--- src/rtl/div_pkg.sv ---
// Shared types and helpers for the iterative restoring divider.
package div_pkg;

  typedef enum logic [2:0] {IDLE, PREP, ITER, FIX, DONE} div_state_t;

  localparam int MAX_WIDTH = 64;

  // Architectural exception results; callers take the low WIDTH bits.
  localparam logic [MAX_WIDTH-1:0] DZ_QUOTIENT   = '1;
  localparam logic [MAX_WIDTH-1:0] OVF_REMAINDER = '0;

  // True when the low 'width' bits of value hold the most negative number.
  function automatic logic is_min_neg(input logic [MAX_WIDTH-1:0] value, input int width);
    logic [MAX_WIDTH-1:0] min_neg;
    min_neg = {{(MAX_WIDTH-1){1'b0}}, 1'b1} << (width - 1);
    return value == min_neg;
  endfunction

endpackage

--- src/rtl/iterative_divider_exc_if.sv ---
// Request/response bus of the iterative divider.
interface iterative_divider_exc_if #(
    parameter int WIDTH = 32
);
    logic             start;
    logic             is_signed;
    logic [WIDTH-1:0] dividend;
    logic [WIDTH-1:0] divisor;
    logic             ready;
    logic             out_ready;
    logic             valid_out;
    logic [WIDTH-1:0] quotient;
    logic [WIDTH-1:0] remainder;
    logic             overflow;
    logic             div_by_zero;

    modport master (
        output start, is_signed, dividend, divisor, out_ready,
        input  ready, valid_out, quotient, remainder, overflow, div_by_zero
    );

    modport slave (
        input  start, is_signed, dividend, divisor, out_ready,
        output ready, valid_out, quotient, remainder, overflow, div_by_zero
    );
endinterface

--- src/rtl/div_exc_detect.sv ---
// Combinational exception detector evaluated on raw operands at accept.
module div_exc_detect
    import div_pkg::*;
#(
    parameter int WIDTH = 32
) (
    input  logic [WIDTH-1:0] dividend,
    input  logic [WIDTH-1:0] divisor,
    input  logic             is_signed,
    output logic             overflow,
    output logic             div_by_zero
);
    assign div_by_zero = (divisor == '0);

    // Divide-by-zero has priority, so the two flags are mutually exclusive.
    assign overflow = !div_by_zero && is_signed && (divisor == '1)
                      && is_min_neg(MAX_WIDTH'(dividend), WIDTH);
endmodule

--- src/rtl/iterative_divider_exc.sv ---
// Radix-2 restoring divider, signed/unsigned, with a one-cycle exception path.
// Optional sticky exception flags are built when DIV_STICKY_FLAGS_EN is defined.
module iterative_divider_exc
    import div_pkg::*;
#(
    parameter int WIDTH = 32
) (
    input  logic                    clk,
    input  logic                    rst_n,
    iterative_divider_exc_if.slave  bus
`ifdef DIV_STICKY_FLAGS_EN
    ,
    input  logic                    flag_clr,
    output logic                    sticky_ovf,
    output logic                    sticky_dz
`endif
);
    localparam int CNT_W = $clog2(WIDTH + 1);

    div_state_t       state, next_state;
    logic [WIDTH-1:0] opa, opb;
    logic             op_signed;
    logic             q_neg, r_neg;
    logic [WIDTH:0]   rem;
    logic [WIDTH-1:0] quo;
    logic [WIDTH:0]   dvs;
    logic [CNT_W-1:0] cnt;
    logic [WIDTH-1:0] quotient_r, remainder_r;
    logic             ovf_r, dz_r;

    logic             exc_ovf, exc_dz;
    logic             accept;
    logic             a_neg, b_neg;
    logic [WIDTH-1:0] abs_a;
    logic [WIDTH:0]   abs_b;
    logic [WIDTH+1:0] rem_sh;
    logic [WIDTH:0]   diff;
    logic             trial_ok;

    div_exc_detect #(.WIDTH(WIDTH)) u_exc (
        .dividend    (bus.dividend),
        .divisor     (bus.divisor),
        .is_signed   (bus.is_signed),
        .overflow    (exc_ovf),
        .div_by_zero (exc_dz)
    );

    assign accept = bus.start && (state == IDLE);

    // |MIN| of the dividend is 2^(WIDTH-1), which is exact as a WIDTH-bit unsigned value.
    assign a_neg  = op_signed && opa[WIDTH-1];
    assign b_neg  = op_signed && opb[WIDTH-1];
    assign abs_a  = a_neg ? (~opa + 1'b1) : opa;
    assign abs_b  = b_neg ? (~{1'b1, opb} + 1'b1) : {1'b0, opb};

    assign rem_sh   = {rem, quo[WIDTH-1]};
    assign trial_ok = (rem_sh >= {1'b0, dvs});
    assign diff     = rem_sh[WIDTH:0] - dvs;

    always_ff @(posedge clk or negedge rst_n) begin
        if (!rst_n) state <= IDLE;
        else        state <= next_state;
    end

    // NOTE: next_state gets its default before the case so no path can infer a latch.
    always_comb begin
        next_state = state;
        unique case (state)
            IDLE: if (accept) next_state = (exc_dz || exc_ovf) ? DONE : PREP;
            PREP: next_state = ITER;
            ITER: if (cnt == CNT_W'(1)) next_state = FIX;
            FIX:  next_state = DONE;
            DONE: if (bus.out_ready) next_state = IDLE;
            default: next_state = IDLE;
        endcase
    end

    // NOTE: all state below is updated with non-blocking assignments so every
    // register samples pre-edge values regardless of statement order.
    always_ff @(posedge clk or negedge rst_n) begin
        if (!rst_n) begin
            opa         <= '0;
            opb         <= '0;
            op_signed   <= 1'b0;
            q_neg       <= 1'b0;
            r_neg       <= 1'b0;
            rem         <= '0;
            quo         <= '0;
            dvs         <= '0;
            cnt         <= '0;
            quotient_r  <= '0;
            remainder_r <= '0;
            ovf_r       <= 1'b0;
            dz_r        <= 1'b0;
        end else begin
            unique case (state)
                IDLE: if (accept) begin
                    opa       <= bus.dividend;
                    opb       <= bus.divisor;
                    op_signed <= bus.is_signed;
                    if (exc_dz) begin
                        quotient_r  <= DZ_QUOTIENT[WIDTH-1:0];
                        remainder_r <= bus.dividend;
                        dz_r        <= 1'b1;
                        ovf_r       <= 1'b0;
                    end else if (exc_ovf) begin
                        quotient_r  <= bus.dividend;
                        remainder_r <= OVF_REMAINDER[WIDTH-1:0];
                        ovf_r       <= 1'b1;
                        dz_r        <= 1'b0;
                    end
                end
                PREP: begin
                    quo   <= abs_a;
                    dvs   <= abs_b;
                    rem   <= '0;
                    cnt   <= CNT_W'(WIDTH);
                    q_neg <= a_neg ^ b_neg;
                    r_neg <= a_neg;
                end
                ITER: begin
                    rem <= trial_ok ? diff : rem_sh[WIDTH:0];
                    quo <= {quo[WIDTH-2:0], trial_ok};
                    cnt <= cnt - 1'b1;
                end
                FIX: begin
                    quotient_r  <= q_neg ? (~quo + 1'b1) : quo;
                    remainder_r <= r_neg ? (~rem[WIDTH-1:0] + 1'b1) : rem[WIDTH-1:0];
                    ovf_r       <= 1'b0;
                    dz_r        <= 1'b0;
                end
                DONE: if (bus.out_ready) begin
                    ovf_r <= 1'b0;
                    dz_r  <= 1'b0;
                end
                default: ;
            endcase
        end
    end

    assign bus.ready       = (state == IDLE);
    assign bus.valid_out   = (state == DONE);
    assign bus.quotient    = quotient_r;
    assign bus.remainder   = remainder_r;
    assign bus.overflow    = ovf_r;
    assign bus.div_by_zero = dz_r;

`ifdef DIV_STICKY_FLAGS_EN
    logic consume;
    assign consume = bus.valid_out && bus.out_ready;

    // Setting takes priority over a simultaneous clear.
    always_ff @(posedge clk or negedge rst_n) begin
        if (!rst_n) begin
            sticky_ovf <= 1'b0;
            sticky_dz  <= 1'b0;
        end else begin
            if (consume && ovf_r)  sticky_ovf <= 1'b1;
            else if (flag_clr)     sticky_ovf <= 1'b0;
            if (consume && dz_r)   sticky_dz  <= 1'b1;
            else if (flag_clr)     sticky_dz  <= 1'b0;
        end
    end
`endif

endmodule

--- src/flat_wrapper.sv ---
// flat-port wrapper written by rule: the top's interface ports become plain ports
module iterative_divider_exc_flat import div_pkg::*;
#(
    parameter int WIDTH = 32
)
  (clk, rst_n, bus_start, bus_is_signed, bus_dividend, bus_divisor, bus_out_ready, bus_ready, bus_valid_out, bus_quotient, bus_remainder, bus_overflow, bus_div_by_zero);
  iterative_divider_exc_if #(.WIDTH(WIDTH)) bus_i ();
  input  logic clk;
  input  logic rst_n;
  input wire logic [$bits(bus_i.start)-1:0] bus_start;
  input wire logic [$bits(bus_i.is_signed)-1:0] bus_is_signed;
  input wire logic [$bits(bus_i.dividend)-1:0] bus_dividend;
  input wire logic [$bits(bus_i.divisor)-1:0] bus_divisor;
  input wire logic [$bits(bus_i.out_ready)-1:0] bus_out_ready;
  output wire logic [$bits(bus_i.ready)-1:0] bus_ready;
  output wire logic [$bits(bus_i.valid_out)-1:0] bus_valid_out;
  output wire logic [$bits(bus_i.quotient)-1:0] bus_quotient;
  output wire logic [$bits(bus_i.remainder)-1:0] bus_remainder;
  output wire logic [$bits(bus_i.overflow)-1:0] bus_overflow;
  output wire logic [$bits(bus_i.div_by_zero)-1:0] bus_div_by_zero;
  assign bus_i.start = bus_start;
  assign bus_i.is_signed = bus_is_signed;
  assign bus_i.dividend = bus_dividend;
  assign bus_i.divisor = bus_divisor;
  assign bus_i.out_ready = bus_out_ready;
  assign bus_ready = bus_i.ready;
  assign bus_valid_out = bus_i.valid_out;
  assign bus_quotient = bus_i.quotient;
  assign bus_remainder = bus_i.remainder;
  assign bus_overflow = bus_i.overflow;
  assign bus_div_by_zero = bus_i.div_by_zero;
  iterative_divider_exc #(.WIDTH(WIDTH)) u_core (.clk(clk), .rst_n(rst_n), .bus(bus_i));
endmodule
--- config.mk ---
export PLATFORM = ihp-sg13g2
export DESIGN_NAME = iterative_divider_exc_flat
export DESIGN_NICKNAME = d
export VERILOG_FILES = /design/src/rtl/div_pkg.sv /design/src/rtl/iterative_divider_exc_if.sv /design/src/rtl/div_exc_detect.sv /design/src/rtl/iterative_divider_exc.sv /design/src/flat_wrapper.sv
export SDC_FILE = /design/constraint.sdc
export NUM_CORES = 1
export LEC_CHECK = 0
export ABC_AREA = 1
export BUFFER_PORTS_ARGS = -buffer_cell sg13g2_buf_2
export CAP_MARGIN = 20
export CORE_MARGIN = 20
export CORE_UTILIZATION = 54
export DETAILED_ROUTE_END_ITERATION = 8
export HOLD_SLACK_MARGIN = 0.02
export PLACE_DENSITY_LB_ADDON = 0.2
export SLEW_MARGIN = 20
export SYNTH_ARGS = -nofsm -noshare
export SYNTH_HDL_FRONTEND = slang
export SYNTH_SLANG_ARGS = --single-unit
--- constraint.sdc ---
create_clock -name clk -period 2.8 [get_ports clk]
set_input_delay 0.7 -clock clk [delete_from_list [all_inputs] [get_ports clk]]
set_output_delay 0.7 -clock clk [all_outputs]
set_load 0.05 [all_outputs]
--- ihp-sg13g2_excerpts/config.mk ---
# Excerpt of ihp-sg13g2/config.mk
# The design's config.mk overrides what is set with ?=.
export DONT_USE_CELLS += \
sg13g2_lgcp_1 \
sg13g2_sighold \
sg13g2_slgcp_1 \
sg13g2_dfrbp_2
export IO_PLACER_V ?= Metal2
export IO_PLACER_H ?= Metal3
export MIN_ROUTING_LAYER    ?= Metal2
export MAX_ROUTING_LAYER    ?= Metal5
--- ihp-sg13g2_excerpts/tech.lef ---
# Excerpt of ihp-sg13g2/lef/sg13g2_tech.lef
LAYER Metal1
  TYPE ROUTING ;
  DIRECTION HORIZONTAL ;
  PITCH 0.42 ;
  WIDTH 0.16 ;
END Metal1
LAYER Metal2
  TYPE ROUTING ;
  DIRECTION VERTICAL ;
  PITCH 0.48 ;
  WIDTH 0.20 ;
END Metal2
LAYER Metal3
  TYPE ROUTING ;
  DIRECTION HORIZONTAL ;
  PITCH 0.42 ;
  WIDTH 0.20 ;
END Metal3
LAYER Metal4
  TYPE ROUTING ;
  DIRECTION VERTICAL ;
  PITCH 0.48 ;
  WIDTH 0.20 ;
END Metal4
LAYER Metal5
  TYPE ROUTING ;
  DIRECTION HORIZONTAL ;
  PITCH 0.42 ;
  WIDTH 0.20 ;
END Metal5
# Excerpt of ihp-sg13g2/lef/sg13g2_stdcell.lef
SITE CoreSite
  CLASS CORE ;
  SIZE 0.48 BY 3.78 ;
END CoreSite
--- ihp-sg13g2_excerpts/setRC.tcl ---
# Excerpt of ihp-sg13g2/setRC.tcl
# kohm/um and pF/um, for estimates until the routed wires are extracted.
set_layer_rc -layer Metal2 -resistance 2.53519E-03 -capacitance 1.69121E-04
set_layer_rc -layer Metal3 -resistance 1.54329E-03 -capacitance 1.82832E-04
set_layer_rc -layer Metal4 -resistance 6.31424E-04 -capacitance 1.66454E-04
set_layer_rc -layer Metal5 -resistance 6.84051E-04 -capacitance 8.57431E-05
set_wire_rc -signal -resistance 2.07259E-03 -capacitance 1.73072E-04
set_wire_rc -clock -resistance 2.48603E-03 -capacitance 1.44812E-04
--- ihp-sg13g2_excerpts/cells.lib ---
/* An excerpt, not the whole library; the values are those that the flow read. Cells: for some kinds
   of gate, the type with the most total area after synthesis of run 1. Some cells of the worst
   setup path after synthesis of run 1 are included. Some of that path's arcs have their delay
   table, in full. Where several tables fit an arc's edges, the slowest sets its delay; tables that
   set no delay on this path are left out. Everything else is left out. */
/* ihp-sg13g2/lib/sg13g2_stdcell_typ_1p20V_25C.lib */
library (sg13g2_stdcell_typ_1p20V_25C) {
  delay_model : table_lookup;
  capacitive_load_unit (1,pf);
  leakage_power_unit : "1pW";
  time_unit : "1ns";
  voltage_unit : "1V";
  input_threshold_pct_fall : 50;
  input_threshold_pct_rise : 50;
  nom_temperature : 25;
  nom_voltage : 1.2;
  output_threshold_pct_fall : 50;
  output_threshold_pct_rise : 50;
  slew_lower_threshold_pct_fall : 20;
  slew_lower_threshold_pct_rise : 20;
  slew_upper_threshold_pct_fall : 80;
  slew_upper_threshold_pct_rise : 80;
  operating_conditions (sg13g2_stdcell_typ_1p20V_25C) {
    process : 1;
    temperature : 25;
    voltage : 1.2;
  }
  lu_table_template (TIMING_DELAY_7x7ds1) {
    variable_1 : input_net_transition;
    variable_2 : total_output_net_capacitance;
  }
  cell (sg13g2_a21oi_1) {
    area : 9.072;
    cell_leakage_power : 114.477;
    pin (Y) {
      direction : "output";
      function : "!((A1*A2)+B1)";
    }
    pin (A1) {
      direction : "input";
      capacitance : 0.00301392;
    }
    pin (A2) {
      direction : "input";
      capacitance : 0.00304949;
    }
    pin (B1) {
      direction : "input";
      capacitance : 0.00287829;
    }
  }
  cell (sg13g2_a21oi_2) {
    area : 14.5152;
    pin (Y) {
      direction : "output";
      function : "!((A1*A2)+B1)";
      timing () {
        related_pin : "B1";
        timing_sense : negative_unate;
        timing_type : combinational;
        when : "(A1 * !A2)";
        cell_rise (TIMING_DELAY_7x7ds1) {
          index_1 ("0.0186, 0.0966, 0.174, 0.3294, 0.6408, 1.263, 2.5074");
          index_2 ("0.001, 0.0468, 0.078, 0.1296, 0.216, 0.36, 0.6");
          values ( \
            "0.0401992, 0.177198, 0.267732, 0.416975, 0.666553, 1.08196, 1.77466", \
            "0.0660543, 0.212434, 0.303201, 0.452871, 0.702881, 1.11871, 1.81278", \
            "0.0811689, 0.246335, 0.338157, 0.487712, 0.737717, 1.15453, 1.84717", \
            "0.101726, 0.305888, 0.406276, 0.560024, 0.810386, 1.22611, 1.91903", \
            "0.129708, 0.396979, 0.519972, 0.694218, 0.957056, 1.37613, 2.06865", \
            "0.166471, 0.522301, 0.680492, 0.899651, 1.20706, 1.66057, 2.36242", \
            "0.214104, 0.6855, 0.900527, 1.18816, 1.58371, 2.13, 2.91472" \
          );
        }
      }
    }
    pin (A1) {
      direction : "input";
      capacitance : 0.00581304;
    }
    pin (A2) {
      direction : "input";
      capacitance : 0.00608028;
    }
    pin (B1) {
      direction : "input";
      capacitance : 0.00564011;
    }
  }
  cell (sg13g2_dfrbpq_1) {
    area : 48.9888;
    cell_leakage_power : 510.516;
    pin (Q) {
      direction : "output";
      function : "IQ";
      timing () {
        related_pin : "CLK";
        timing_sense : non_unate;
        timing_type : rising_edge;
        cell_fall (TIMING_DELAY_7x7ds1) {
          index_1 ("0.0186, 0.0966, 0.174, 0.3294, 0.6408, 1.263, 2.5074");
          index_2 ("0.001, 0.0234, 0.039, 0.0648, 0.108, 0.18, 0.3");
          values ( \
            "0.154285, 0.209118, 0.243731, 0.300859, 0.396453, 0.555453, 0.820278", \
            "0.191894, 0.246853, 0.281603, 0.338701, 0.434144, 0.593605, 0.857955", \
            "0.217177, 0.272107, 0.306819, 0.363899, 0.459339, 0.618299, 0.883161", \
            "0.253708, 0.308658, 0.343414, 0.400468, 0.495945, 0.654813, 0.919667", \
            "0.304544, 0.359502, 0.394272, 0.451322, 0.546755, 0.705678, 0.97054", \
            "0.373717, 0.428682, 0.463415, 0.520528, 0.615938, 0.774976, 1.03977", \
            "0.460282, 0.51517, 0.549932, 0.607023, 0.702482, 0.861511, 1.12629" \
          );
        }
      }
    }
    pin (CLK) {
      direction : "input";
      capacitance : 0.00276968;
    }
    pin (D) {
      direction : "input";
      capacitance : 0.00141962;
    }
    pin (RESET_B) {
      direction : "input";
      capacitance : 0.00508666;
    }
    ff (IQ,IQN) {
      clear : "RESET_B'";
      clocked_on : "CLK";
      next_state : "D";
    }
  }
  cell (sg13g2_nand2_1) {
    area : 7.2576;
    cell_leakage_power : 81.2456;
    pin (Y) {
      direction : "output";
      function : "!(A*B)";
    }
    pin (A) {
      direction : "input";
      capacitance : 0.00288593;
    }
    pin (B) {
      direction : "input";
      capacitance : 0.00297812;
    }
  }
  cell (sg13g2_nand3_1) {
    area : 9.072;
    pin (Y) {
      direction : "output";
      function : "!(A*B*C)";
      timing () {
        related_pin : "A";
        timing_sense : negative_unate;
        timing_type : combinational;
        cell_fall (TIMING_DELAY_7x7ds1) {
          index_1 ("0.0186, 0.0966, 0.174, 0.3294, 0.6408, 1.263, 2.5074");
          index_2 ("0.001, 0.0234, 0.039, 0.0648, 0.108, 0.18, 0.3");
          values ( \
            "0.0439296, 0.180243, 0.273306, 0.426913, 0.684112, 1.11264, 1.82685", \
            "0.0694206, 0.217081, 0.310674, 0.464647, 0.722055, 1.15111, 1.86538", \
            "0.0856332, 0.252329, 0.347774, 0.502035, 0.759518, 1.18809, 1.90242", \
            "0.108146, 0.311207, 0.416124, 0.575859, 0.834069, 1.2623, 1.97746", \
            "0.140848, 0.401689, 0.527262, 0.708536, 0.98259, 1.41476, 2.12781", \
            "0.187646, 0.531913, 0.692326, 0.915855, 1.23504, 1.70455, 2.43509", \
            "0.254861, 0.712685, 0.926169, 1.21319, 1.61689, 2.17871, 2.99382" \
          );
        }
      }
    }
    pin (A) {
      direction : "input";
      capacitance : 0.00287977;
    }
    pin (B) {
      direction : "input";
      capacitance : 0.00300949;
    }
    pin (C) {
      direction : "input";
      capacitance : 0.00297917;
    }
  }
}
* Word level (Yosys, flattened, before mapping)
Index checks and enable logic that the tools add are counted.
Word-level totals: register bits 240, input bits 69, output and inout bits 68, logic and storage cells 84
Cells by class: add/subtract/negate cells 6, $lt $le $gt $ge 1, eq/ne operators 11, multiplexer cells 30, bitwise gates (word level) 5, reductions and logical operators 17
Operator list (count):
- $mux W32 | 9
- $pmux W32 S2 | 3
- $add A32 B1 Y32 const B | 3
- $not A32 Y32 | 3
- $mux W33 | 2
- $pmux W33 S2 | 1
- $eq A32 B32 Y1 const B | 2
- $ge A34 B33 Y1 | 1
- $add A33 B1 Y33 const B | 1
- $not A33 Y33 | 1
- $sub A33 B33 Y33 | 1
- $logic_not A32 Y1 | 1
- $pmux W3 S5 | 1
- $mux W3 | 4
- $pmux W6 S2 | 1
- $mux W1 | 7
- $eq A3 B2 Y1 const B | 2
- $eq A6 B1 Y1 const B | 1
- $logic_and A1 B1 Y1 | 6
- $pmux W1 S3 | 2
- $reduce_and A3 Y1 | 2
- $sub A6 B1 Y6 const B | 1
- $ne A2 B1 Y1 const B | 2
- $reduce_and A4 Y1 | 1
- 11 further kinds | 12

* Longest topological paths before layout
Gate-level depths: netlist of run 1.
word-level depth 9, mapped depth 39, mapped depth without buffers 38

* Modules after synthesis
Synthesis of run 1 repeated with hierarchy kept, for this count alone.
Second synthesis, totals: cells, all modules 1884, area total of the unflattened synthesis 26004.5 um^2
Modules (own cells, without submodules):
- iterative_divider_exc | instances 1, cells an instance 1786, area an instance 25191.7 um^2, sequential area each 11708.3 um^2
- div_exc_detect | instances 1, cells an instance 98, area an instance 812.9 um^2, sequential area each 0.0 um^2

* Least setup slack after synthesis of run 1
Ideal clock, no wire load.
path type register -> register, from register u_core.quo[1], to register u_core.quotient_r[31] (netlist: u_core.bus.quotient[31]), library setup time 0.123 ns, data arrival time 2.531 ns, data required time 2.677 ns, setup slack 0.145 ns, cell stages (with the launch flop) 38, buffers on the path 0, clock period less this slack 2.655 ns, cell sequence dfrbpq_1 -> nor2_2 -> nand3b_1 -> nor2_2 -> inv_1 -> nor2_2 -> inv_2 -> nor2_2 -> nand2b_2 -> or2_1 -> nor2_2 -> inv_2 -> nor2_2 -> inv_1 -> nor2_2 -> nand2b_2 -> nor2_2 -> inv_1 -> [... 2 more ...] -> nor2_2 -> inv_2 -> nor2_2 -> nand3_1 -> nor2_1 -> inv_2 -> nor2_2 -> nand2_2 -> nor2_2 -> nand2_2 -> nor2_2 -> nand3_1 -> inv_2 -> a21oi_2 -> a21oi_2 -> nand2b_1 -> nand3_1 -> mux2_1
On the way: longest elaborated chain between the ends 4
RTL lines:
- from (decl) | RTL line iterative_divider_exc.sv:25 | logic [WIDTH-1:0] quo;
- from (signal assigned) | RTL line iterative_divider_exc.sv:114 | quo <= abs_a;
- from (signal assigned) | RTL line iterative_divider_exc.sv:123 | quo <= {quo[WIDTH-2:0], trial_ok};
- $not A32 Y32 | RTL line iterative_divider_exc.sv:127 | quotient_r <= q_neg ? (~quo + 1'b1) : quo;
- $add A32 B1 Y32 | RTL line iterative_divider_exc.sv:127
- $mux W32 | RTL line iterative_divider_exc.sv:127
- $pmux W32 S2 | RTL line iterative_divider_exc.sv:96 | unique case (state)
- to (signal assigned) | RTL line iterative_divider_exc.sv:102 | quotient_r <= DZ_QUOTIENT[WIDTH-1:0];
- to (signal assigned) | RTL line iterative_divider_exc.sv:107 | quotient_r <= bus.dividend;
- to (signal assigned) | RTL line iterative_divider_exc.sv:127
- to (decl) | RTL line iterative_divider_exc.sv:28 | logic [WIDTH-1:0] quotient_r, remainder_r;
No other way between the ends. A chain may end at the register's enable or synchronous reset.

* Final worst setup path of run 1
from register u_core.opa[1], to register u_core.quo[24]
On the way: longest elaborated chain between the ends 4
RTL lines:
- from (decl) | RTL line iterative_divider_exc.sv:21 | logic [WIDTH-1:0] opa, opb;
- from (signal assigned) | RTL line iterative_divider_exc.sv:98 | opa <= bus.dividend;
- $not A32 Y32 | RTL line iterative_divider_exc.sv:53 | assign abs_a = a_neg ? (~opa + 1'b1) : opa;
- $add A32 B1 Y32 | RTL line iterative_divider_exc.sv:53
- $mux W32 | RTL line iterative_divider_exc.sv:53
- $pmux W32 S2 | RTL line iterative_divider_exc.sv:96
No other way between the ends.

* The excerpt's cells in the synthesized netlist of run 1
Cells by type:
- dfrbpq_1 | count 239, area 11708.3 um^2
- nand2_1 | count 281, area 2039.4 um^2
- a21oi_1 | count 159, area 1442.4 um^2
- nand3_1 | count 97, area 880.0 um^2
- a21oi_2 | count 4, area 58.1 um^2
- other types (27) | count 991, area 9388.6 um^2
- all cells | count 1771, area 25516.8 um^2

* Slew, load and delay along the worst setup path after synthesis of run 1
Ideal clock, no wire load.
Launch: path type register -> register, launch clock arrival 0.0000 ns
Arc by arc:
- dfrbpq_1 | timing arc CLK -> Q, edge in and out rise -> fall, input transition 0.0000 ns, output load 0.0176 pF, arc delay 0.1858 ns, output arrival 0.1858 ns
- nor2_2 | timing arc A -> Y, edge in and out fall -> rise, input transition 0.0620 ns, output load 0.0091 pF, arc delay 0.0779 ns, output arrival 0.2637 ns
- nand3b_1 | timing arc B -> Y, edge in and out rise -> fall, input transition 0.0620 ns, output load 0.0083 pF, arc delay 0.1160 ns, output arrival 0.3797 ns
- nor2_2 | timing arc B -> Y, edge in and out fall -> rise, input transition 0.0981 ns, output load 0.0094 pF, arc delay 0.0826 ns, output arrival 0.4623 ns
- inv_1 | timing arc A -> Y, edge in and out rise -> fall, input transition 0.0694 ns, output load 0.0055 pF, arc delay 0.0465 ns, output arrival 0.5088 ns
- nor2_2 | timing arc B -> Y, edge in and out fall -> rise, input transition 0.0327 ns, output load 0.0088 pF, arc delay 0.0593 ns, output arrival 0.5682 ns
- inv_2 | timing arc A -> Y, edge in and out rise -> fall, input transition 0.0576 ns, output load 0.0086 pF, arc delay 0.0372 ns, output arrival 0.6053 ns
- nor2_2 | timing arc B -> Y, edge in and out fall -> rise, input transition 0.0260 ns, output load 0.0057 pF, arc delay 0.0476 ns, output arrival 0.6530 ns
- nand2b_2 | timing arc B -> Y, edge in and out rise -> fall, input transition 0.0456 ns, output load 0.0051 pF, arc delay 0.0445 ns, output arrival 0.6974 ns
- or2_1 | timing arc B -> X, edge in and out fall -> fall, input transition 0.0333 ns, output load 0.0083 pF, arc delay 0.1132 ns, output arrival 0.8107 ns
- nor2_2 | timing arc B -> Y, edge in and out fall -> rise, input transition 0.0435 ns, output load 0.0058 pF, arc delay 0.0531 ns, output arrival 0.8637 ns
- inv_2 | timing arc A -> Y, edge in and out rise -> fall, input transition 0.0462 ns, output load 0.0083 pF, arc delay 0.0336 ns, output arrival 0.8973 ns
- [... 14 more ...]
- nor2_2 | timing arc B -> Y, edge in and out fall -> rise, input transition 0.0338 ns, output load 0.0115 pF, arc delay 0.0682 ns, output arrival 1.7407 ns
- nand2_2 | timing arc A -> Y, edge in and out rise -> fall, input transition 0.0681 ns, output load 0.0113 pF, arc delay 0.0667 ns, output arrival 1.8074 ns
- nor2_2 | timing arc B -> Y, edge in and out fall -> rise, input transition 0.0538 ns, output load 0.0115 pF, arc delay 0.0750 ns, output arrival 1.8824 ns
- nand2_2 | timing arc A -> Y, edge in and out rise -> fall, input transition 0.0701 ns, output load 0.0083 pF, arc delay 0.0598 ns, output arrival 1.9422 ns
- nor2_2 | timing arc B -> Y, edge in and out fall -> rise, input transition 0.0459 ns, output load 0.0089 pF, arc delay 0.0640 ns, output arrival 2.0062 ns
- nand3_1 | timing arc A -> Y, edge in and out rise -> fall, input transition 0.0588 ns, output load 0.0056 pF, arc delay 0.0861 ns, output arrival 2.0923 ns
- inv_2 | timing arc A -> Y, edge in and out fall -> rise, input transition 0.0763 ns, output load 0.0147 pF, arc delay 0.0554 ns, output arrival 2.1476 ns
- a21oi_2 | timing arc A1 -> Y, edge in and out rise -> fall, input transition 0.0469 ns, output load 0.0106 pF, arc delay 0.0676 ns, output arrival 2.2152 ns
- a21oi_2 | timing arc B1 -> Y, edge in and out fall -> rise, input transition 0.0606 ns, output load 0.0052 pF, arc delay 0.0671 ns, output arrival 2.2823 ns
- nand2b_1 | timing arc A_N -> Y, edge in and out rise -> rise, input transition 0.0543 ns, output load 0.0029 pF, arc delay 0.0730 ns, output arrival 2.3553 ns
- nand3_1 | timing arc A -> Y, edge in and out rise -> fall, input transition 0.0312 ns, output load 0.0028 pF, arc delay 0.0594 ns, output arrival 2.4147 ns
- mux2_1 | timing arc A1 -> X, edge in and out fall -> fall, input transition 0.0630 ns, output load 0.0014 pF, arc delay 0.1165 ns, output arrival 2.5312 ns
At the end point: data arrival time 2.5312 ns, data required time 2.6766 ns, setup slack 0.1454 ns

==> flow_summary.toml, run 1 <==
[critical_path]
cp_slowest_cell = "dfrbpq_2"
cp-start-kind = "flip-flop"
arrival_ns = 3.08
crit_path_end_kind = "flip-flop"
crit_required_ns = 2.97
crit_type = "flip-flop to flip-flop"
max_stage_delay_ns = 0.18
r2r-start = "u_core.opa[1]"
cp_common_cell = "buf_1"
worstPathMaxFanout = 2
cp-startpoint = "u_core.opa[1]"

[clock_network]
worstSkewPairLatency_ns = 0.29
numCtsBuffers = 39
postCtsHoldBufs = 0
cts-root-buf = "buf_8"
cts.path.max_buffers = 3
h-tree-depth = 3
path_clk_slew_ns = 0.02
cts_tree = "done"
cts.sinks = 239

[synthesis]
syn_inst = 1771
synth_seq_cells = 239
synth_area_mm2 = 0.0255
ys_seq_area_frac = 0.459
yosysTopAreaCell = "dfrbpq_1"
synth.area.top_cells = "dfrbpq_1 (46%), nand2_1 (8.0%), a21oi_1 (5.7%), nor2_1 (5.2%), o21ai_1 (4.9%)"
ys_types = 32
syn_avg_cell_area_um2 = 14.4
synth_top_area_share = 0.459
synth_common_cells = "nand2_1 (281), dfrbpq_1 (239), nor2_1 (182)"
yosysWarnings = 1
synthFlopType = "dfrbpq_1"
synth.most_common_cell = "nand2_1"
synth_nets = 1840

[floorplanning]
fp.dieArea_mm2 = 0.0662
die_x_um = 257
core_mm2 = 0.0459
die_h_um = 257
rows = 56
start_util = 0.556
taps = 0
pin_count = 137

[run]
max_cap_violations = 0

[sta]
finalSetupTns_ns = -0.167
fmax_ghz = 0.343
setup_viol_count_final = 3
drv_slew = 0
min_period_over_period = 1.04
tightestPinTransition_ns = 0.578
finClkSkew_ns = 0.00672
layout_min_cycle_time_ns = 2.91
hold_viol = 0
slew_headroom = 0.770
fin_ws_ns = -0.112
drv_fanout = 0
rsz0062_at_grt = "yes"

[hold_path]
min_from = "u_core.bus.quotient[15]"
hold_class = "flip-flop to flip-flop"

[placement]
place_ws_ns = -0.142
dp_hpwl_mm = 41.7
place_congestion = 0.539
port-buffer-count = 136

[route]
drt-vias-per-instance = 6.02
dr.pass1.iters = 5
drt-metal2-wl_mm = 28.7
vias = 13100
drc = 0
routed_wl_mm = 53.7
dr_wl_metal4_mm = 2.71
drtIter0Drc = 767
wl_per_cell_um = 24.6
metal3_length_mm = 22.3
postRouteAntennaNets = 0

[outcome]
outcome = "complete, but fails checks"
violations = "setup timing"

[cells_and_area]
drive_gt1_frac = 0.177
regArea_mm2 = 0.0117
multi_input_area_mm2 = 0.0120
diodes = 0
fill_cells = 2292
syn_to_final_growth_pct = 19.2
nNetsFinal = 2250

[grt]
grt_max_degree = 9
antenna_found_initial = 0
first_global_vias = 12300
grt_pass1_wl_mm = 80.2
grtUsageTotal = 0.102
grt.overflow.total = 0

[pwr]
power_density_mw_per_mm2 = 608
ir_drop_uv = 44500
power.leakage_uw = 1.16
## repair_timing
item	CTS	global route
setup buffers	37	78
setup endpoints to repair	13	61
pin swaps	14	58
resized for setup	10	112
## cell usage in the layout (no fill, tap or decap), drive strengths merged
cell type  netlist  routed
mux2            21      21
nand3           97      97
nand3b          22      22
or2              3       3
o21ai          139     139
a21o            19      19
nand2          292     292
nor4            17      17
a21oi          163     163
nand2b          32      32
nor2           213     213
nor2b           18      18
xnor2           76      76
dfrbpq         239     239
a22oi           73      73
xor2            25      25
nor3            18      18
nand4           16      16
inv            194     195
buf             94     504
## worst paths after layout
check                           cells past startpoint                       end  slack, ns
worst min-delay path                                2   u_core.bus.quotient[15]       0.29
worst max register to register                     30            u_core.quo[24]      -0.11
min in group asynchronous                           1  u_core.bus.remainder[31]       0.70
worst min register to register                      2   u_core.bus.quotient[15]       0.29
worst max-delay path                               30            u_core.quo[24]      -0.11
max in group asynchronous                           4            u_core.opa[10]       1.42
## cell families (layout without fill, tap and decap cells)
family	after synthesis	after routing	synth area share
buffers and inverters	288	699	0.0824
xor gates and xnor gates	101	101	0.0575
muxes	21	21	0.0149
AOI/OAI and AO/OA	394	394	0.149
DFF	239	239	0.459
and+or+nand+nor	728	728	0.238
## where the power goes
| group | switching [uW] | total, uW | internal [uW] |
|---|---|---|---|
| logic | 4750 | 7960 | 3210 |
| registers | 867 | 7650 | 6790 |
| clock network | 990 | 2880 | 1890 |
| total | 6610 | 18500 | 11900 |
## registers in the layout, summed over array words and instances, names as in the netlist
register and flops:
u_core.op_signed 1, u_core.rem 33, u_core.state 3, u_core.cnt 6, u_core.opa 32, u_core.bus.remainder 32, u_core.opb 32, u_core.bus.overflow 1
u_core.quo 32, u_core.bus.quotient 32, u_core.q_neg 1, u_core.r_neg 1, u_core.bus.div_by_zero 1, u_core.dvs 32
## critical path, delay by kind of cell, from the launching register on
family          cells  cell delay [ns]
xor+xnor            1             0.10
compound gates      1             0.08
simple gates       15             1.51
flops               1             0.18
buf+inv            13             0.90
## per-stage QoR
| stage | cells | area [um2] | hold slack (ns) | utilization | total power, uW |
|---|---|---|---|---|---|
| after floorplan | 1771 | 25500 | 0.263 | - | 12800 |
| after global placement | 2034 | 27500 | 0.278 | 0.599 | 14600 |
| after detailed placement | 2034 | 27500 | 0.281 | 0.599 | 14800 |
| after CTS | 2113 | 29500 | 0.290 | 0.642 | 17700 |
| after global routing | 2182 | 30400 | 0.301 | 0.662 | 19500 |
| final | 2182 | 30400 | 0.286 | 0.662 | 18500 |
## routing by layer
metal	part of all wire	global-route usage	vias up
Metal1	-	-	6855
Metal2	0.53	0.256	5899
Metal3	0.42	0.157	386
Metal4	0.050	0.00368	6
Metal5	0.00032	0	-
## layout make-up
type                            instances  area share
Timing Repair Buffer                  463       0.127
Clock inverter                          1    0.000179
Inverter                              194      0.0372
Multi-Input combinational cell       1244       0.395
Sequential cell                       239       0.386
Clock buffer                           41      0.0547
Note: power is estimated with default switching activity, not from simulation.
==> run 2, diff against run 1 <==
--- a/config.mk
+++ b/config.mk
@@ -9,7 +9,7 @@
 export BUFFER_PORTS_ARGS = -buffer_cell sg13g2_buf_2
 export CAP_MARGIN = 20
 export CORE_MARGIN = 20
-export CORE_UTILIZATION = 54
+export CORE_UTILIZATION = 50
 export DETAILED_ROUTE_END_ITERATION = 8
 export HOLD_SLACK_MARGIN = 0.02
 export PLACE_DENSITY_LB_ADDON = 0.2
==> run 2 against run 1 <==
The flow still finishes with violations (setup timing). Clock power hardly changed. Critical path depth is 4 higher. Global-route usage is 0.17 points lower. Combinational power is 5.2% higher. Sequential power hardly changed. Largest cell class unchanged. Worst setup slack worse by 0.096 ns. Worst hold slack better by 0.0017 ns.
==> flow_summary.toml, run 2 (synthesis results as in run 1) <==
[cells_and_area]
final-instance-count-excl-fill = 2220
syn_to_final_growth_pct = 20.7
utilization = 0.612
nNetsFinal = 2288
diodes = 0
drive_gt1_frac = 0.180
largest_register_ffs = 33
top_register = "u_core.rem"
final_common_cell = "buf_1"
final_cell_mix = "buf_1 (326), nand2_1 (236), dfrbpq_1 (228)"

[sta]
finClkSkew_ns = 0.00784
fin_ws_ns = -0.208
rsz0062_at_grt = "yes"
min_period_over_period = 1.07
hold_viol = 0
layout_min_cycle_time_ns = 3.01
tightestPinTransition_ns = 0.476
slew_headroom = 0.810
drv_fanout = 0
drv_slew = 0
fmax_ghz = 0.332
setup_viol_count_final = 1

[route]
postRouteAntennaNets = 0
routed_wl_mm = 55.8
dr.pass1.iters = 5
drt-vias-per-instance = 6.02
drtIter0Drc = 713
drc = 0
vias = 13400
wl_per_cell_um = 25.1

[placement]
dp_hpwl_mm = 42.8
port-buffer-count = 136
place_ws_ns = -0.107
post-place-cells = 2043
place_congestion = 0.521

[pwr]
p_int_uw = 12100
ir_drop_uv = 23100
swShare = 0.359
pwr-share-clk = 0.154
finalPower_uw = 18900
power.leakage_uw = 1.40
power_density_mw_per_mm2 = 615
p_seq_frac = 0.404
switchingPower_uw = 6800
p_comb_frac = 0.442

[critical_path]
max_stage_delay_ns = 0.20
cp_slowest_cell = "dfrbpq_2"
crit_path_end_kind = "flip-flop"
crit_type = "flip-flop to flip-flop"
r2r_end = "u_core.bus.remainder[6]"
r2r-start = "u_core.rem[0]"
worstPathMaxFanout = 4
cp-startpoint = "u_core.rem[0]"
cp-start-kind = "flip-flop"
arrival_ns = 3.19
path_delay_family = "buffers and inverters"
critPathBufInv = 26
reg2reg_slack_ns = -0.21
r2r.worst_path.cells = 34
crit_required_ns = 2.98
cp_common_cell = "buf_1"

[hold_path]
hold_class = "flip-flop to flip-flop"
hold_end = "u_core.bus.quotient[10]"
worstHoldPathCells = 2
min_from = "u_core.bus.quotient[10]"

[grt]
grt_pass1_wl_mm = 83.5
first_global_vias = 12600
grt.overflow.total = 0
grt_max_degree = 9
antenna_found_initial = 0
grtUsageTotal = 0.0999

[clock_network]
cts_tree = "done"
worstSkewPairLatency_ns = 0.30
postCtsHoldBufs = 0
h-tree-depth = 3
cts.sinks = 239
path_clk_slew_ns = 0.02
cts-root-buf = "buf_8"
cts.path.max_buffers = 3
numCtsBuffers = 39

[outcome]
violations = "setup timing"
outcome = "complete, but fails checks"

[floorplanning]
pin_count = 137
fp.dieArea_mm2 = 0.0707
start_util = 0.507
taps = 0
core_mm2 = 0.0503
rows = 59
die_h_um = 266
die_x_um = 266

[run]
max_cap_violations = 0
run 2: routing by layer:
layer / up-vias / share of wire / wire (um) / track usage
Metal4: 2 / 0.053 / 2950 / 0.00566
Metal5: - / 0.000090 / 5 / 0
Metal1: 6933 / - / - / -
Metal2: 6044 / 0.53 / 29700 / 0.254
Metal3: 392 / 0.41 / 23100 / 0.151
run 2: how the worst max path moves through the flow:
stage	to	depth (start not counted)	slack, ns
after floorplan	u_core.bus.quotient[31]	37	0.15
after global placement	u_core.quo[30]	25	0.02
after detailed placement	u_core.quo[31]	25	-0.11
after CTS	u_core.quo[31]	26	-0.002
after global routing	u_core.bus.remainder[6]	34	-0.33
final	u_core.bus.remainder[6]	34	-0.21
run 2: stage by stage:
stage          hold slack [ns]  TNS [ns]  area, um2
4_1_cts                  0.286  -0.00284      29700
5_1_grt                  0.298     -4.60      30800
6_report                 0.287    -0.208      30800
2_1_floorplan            0.263         0      25500
3_3_place_gp             0.276         0      27600
3_5_place_dp             0.279     -1.06      27600
run 2: worst min-delay path: stages, from the launching register on:
cell      delay, ns
dfrbpq_1       0.17
nand2_1        0.04
o21ai_1        0.04
run 2: area by class of cell:
class,instances,area [um2]
Multi-Input combinational cell,1244,12100
Timing Repair Buffer,501,4220
Clock inverter,1,5.44
Clock buffer,41,1660
Inverter,194,1140
Sequential cell,239,11700
Fill cell,2687,19500
run 2: timing repair:
action / CTS / global route
endpoints found under the setup margin: 40 / 65
setup buffers: 57 / 97
gates resized for setup: 21 / 119
pin swaps: 14 / 60
run 2: power by group through the flow:
stage          sequential (uW)  clock (uW)  combinational [uW]
2_1_floorplan             7990           0                4820
3_3_place_gp              7640           0                7020
3_5_place_dp              7680           0                7180
4_1_cts                   7650        2930                7270
5_1_grt                   7820        3050                9190
6_report                  7660        2910                8370
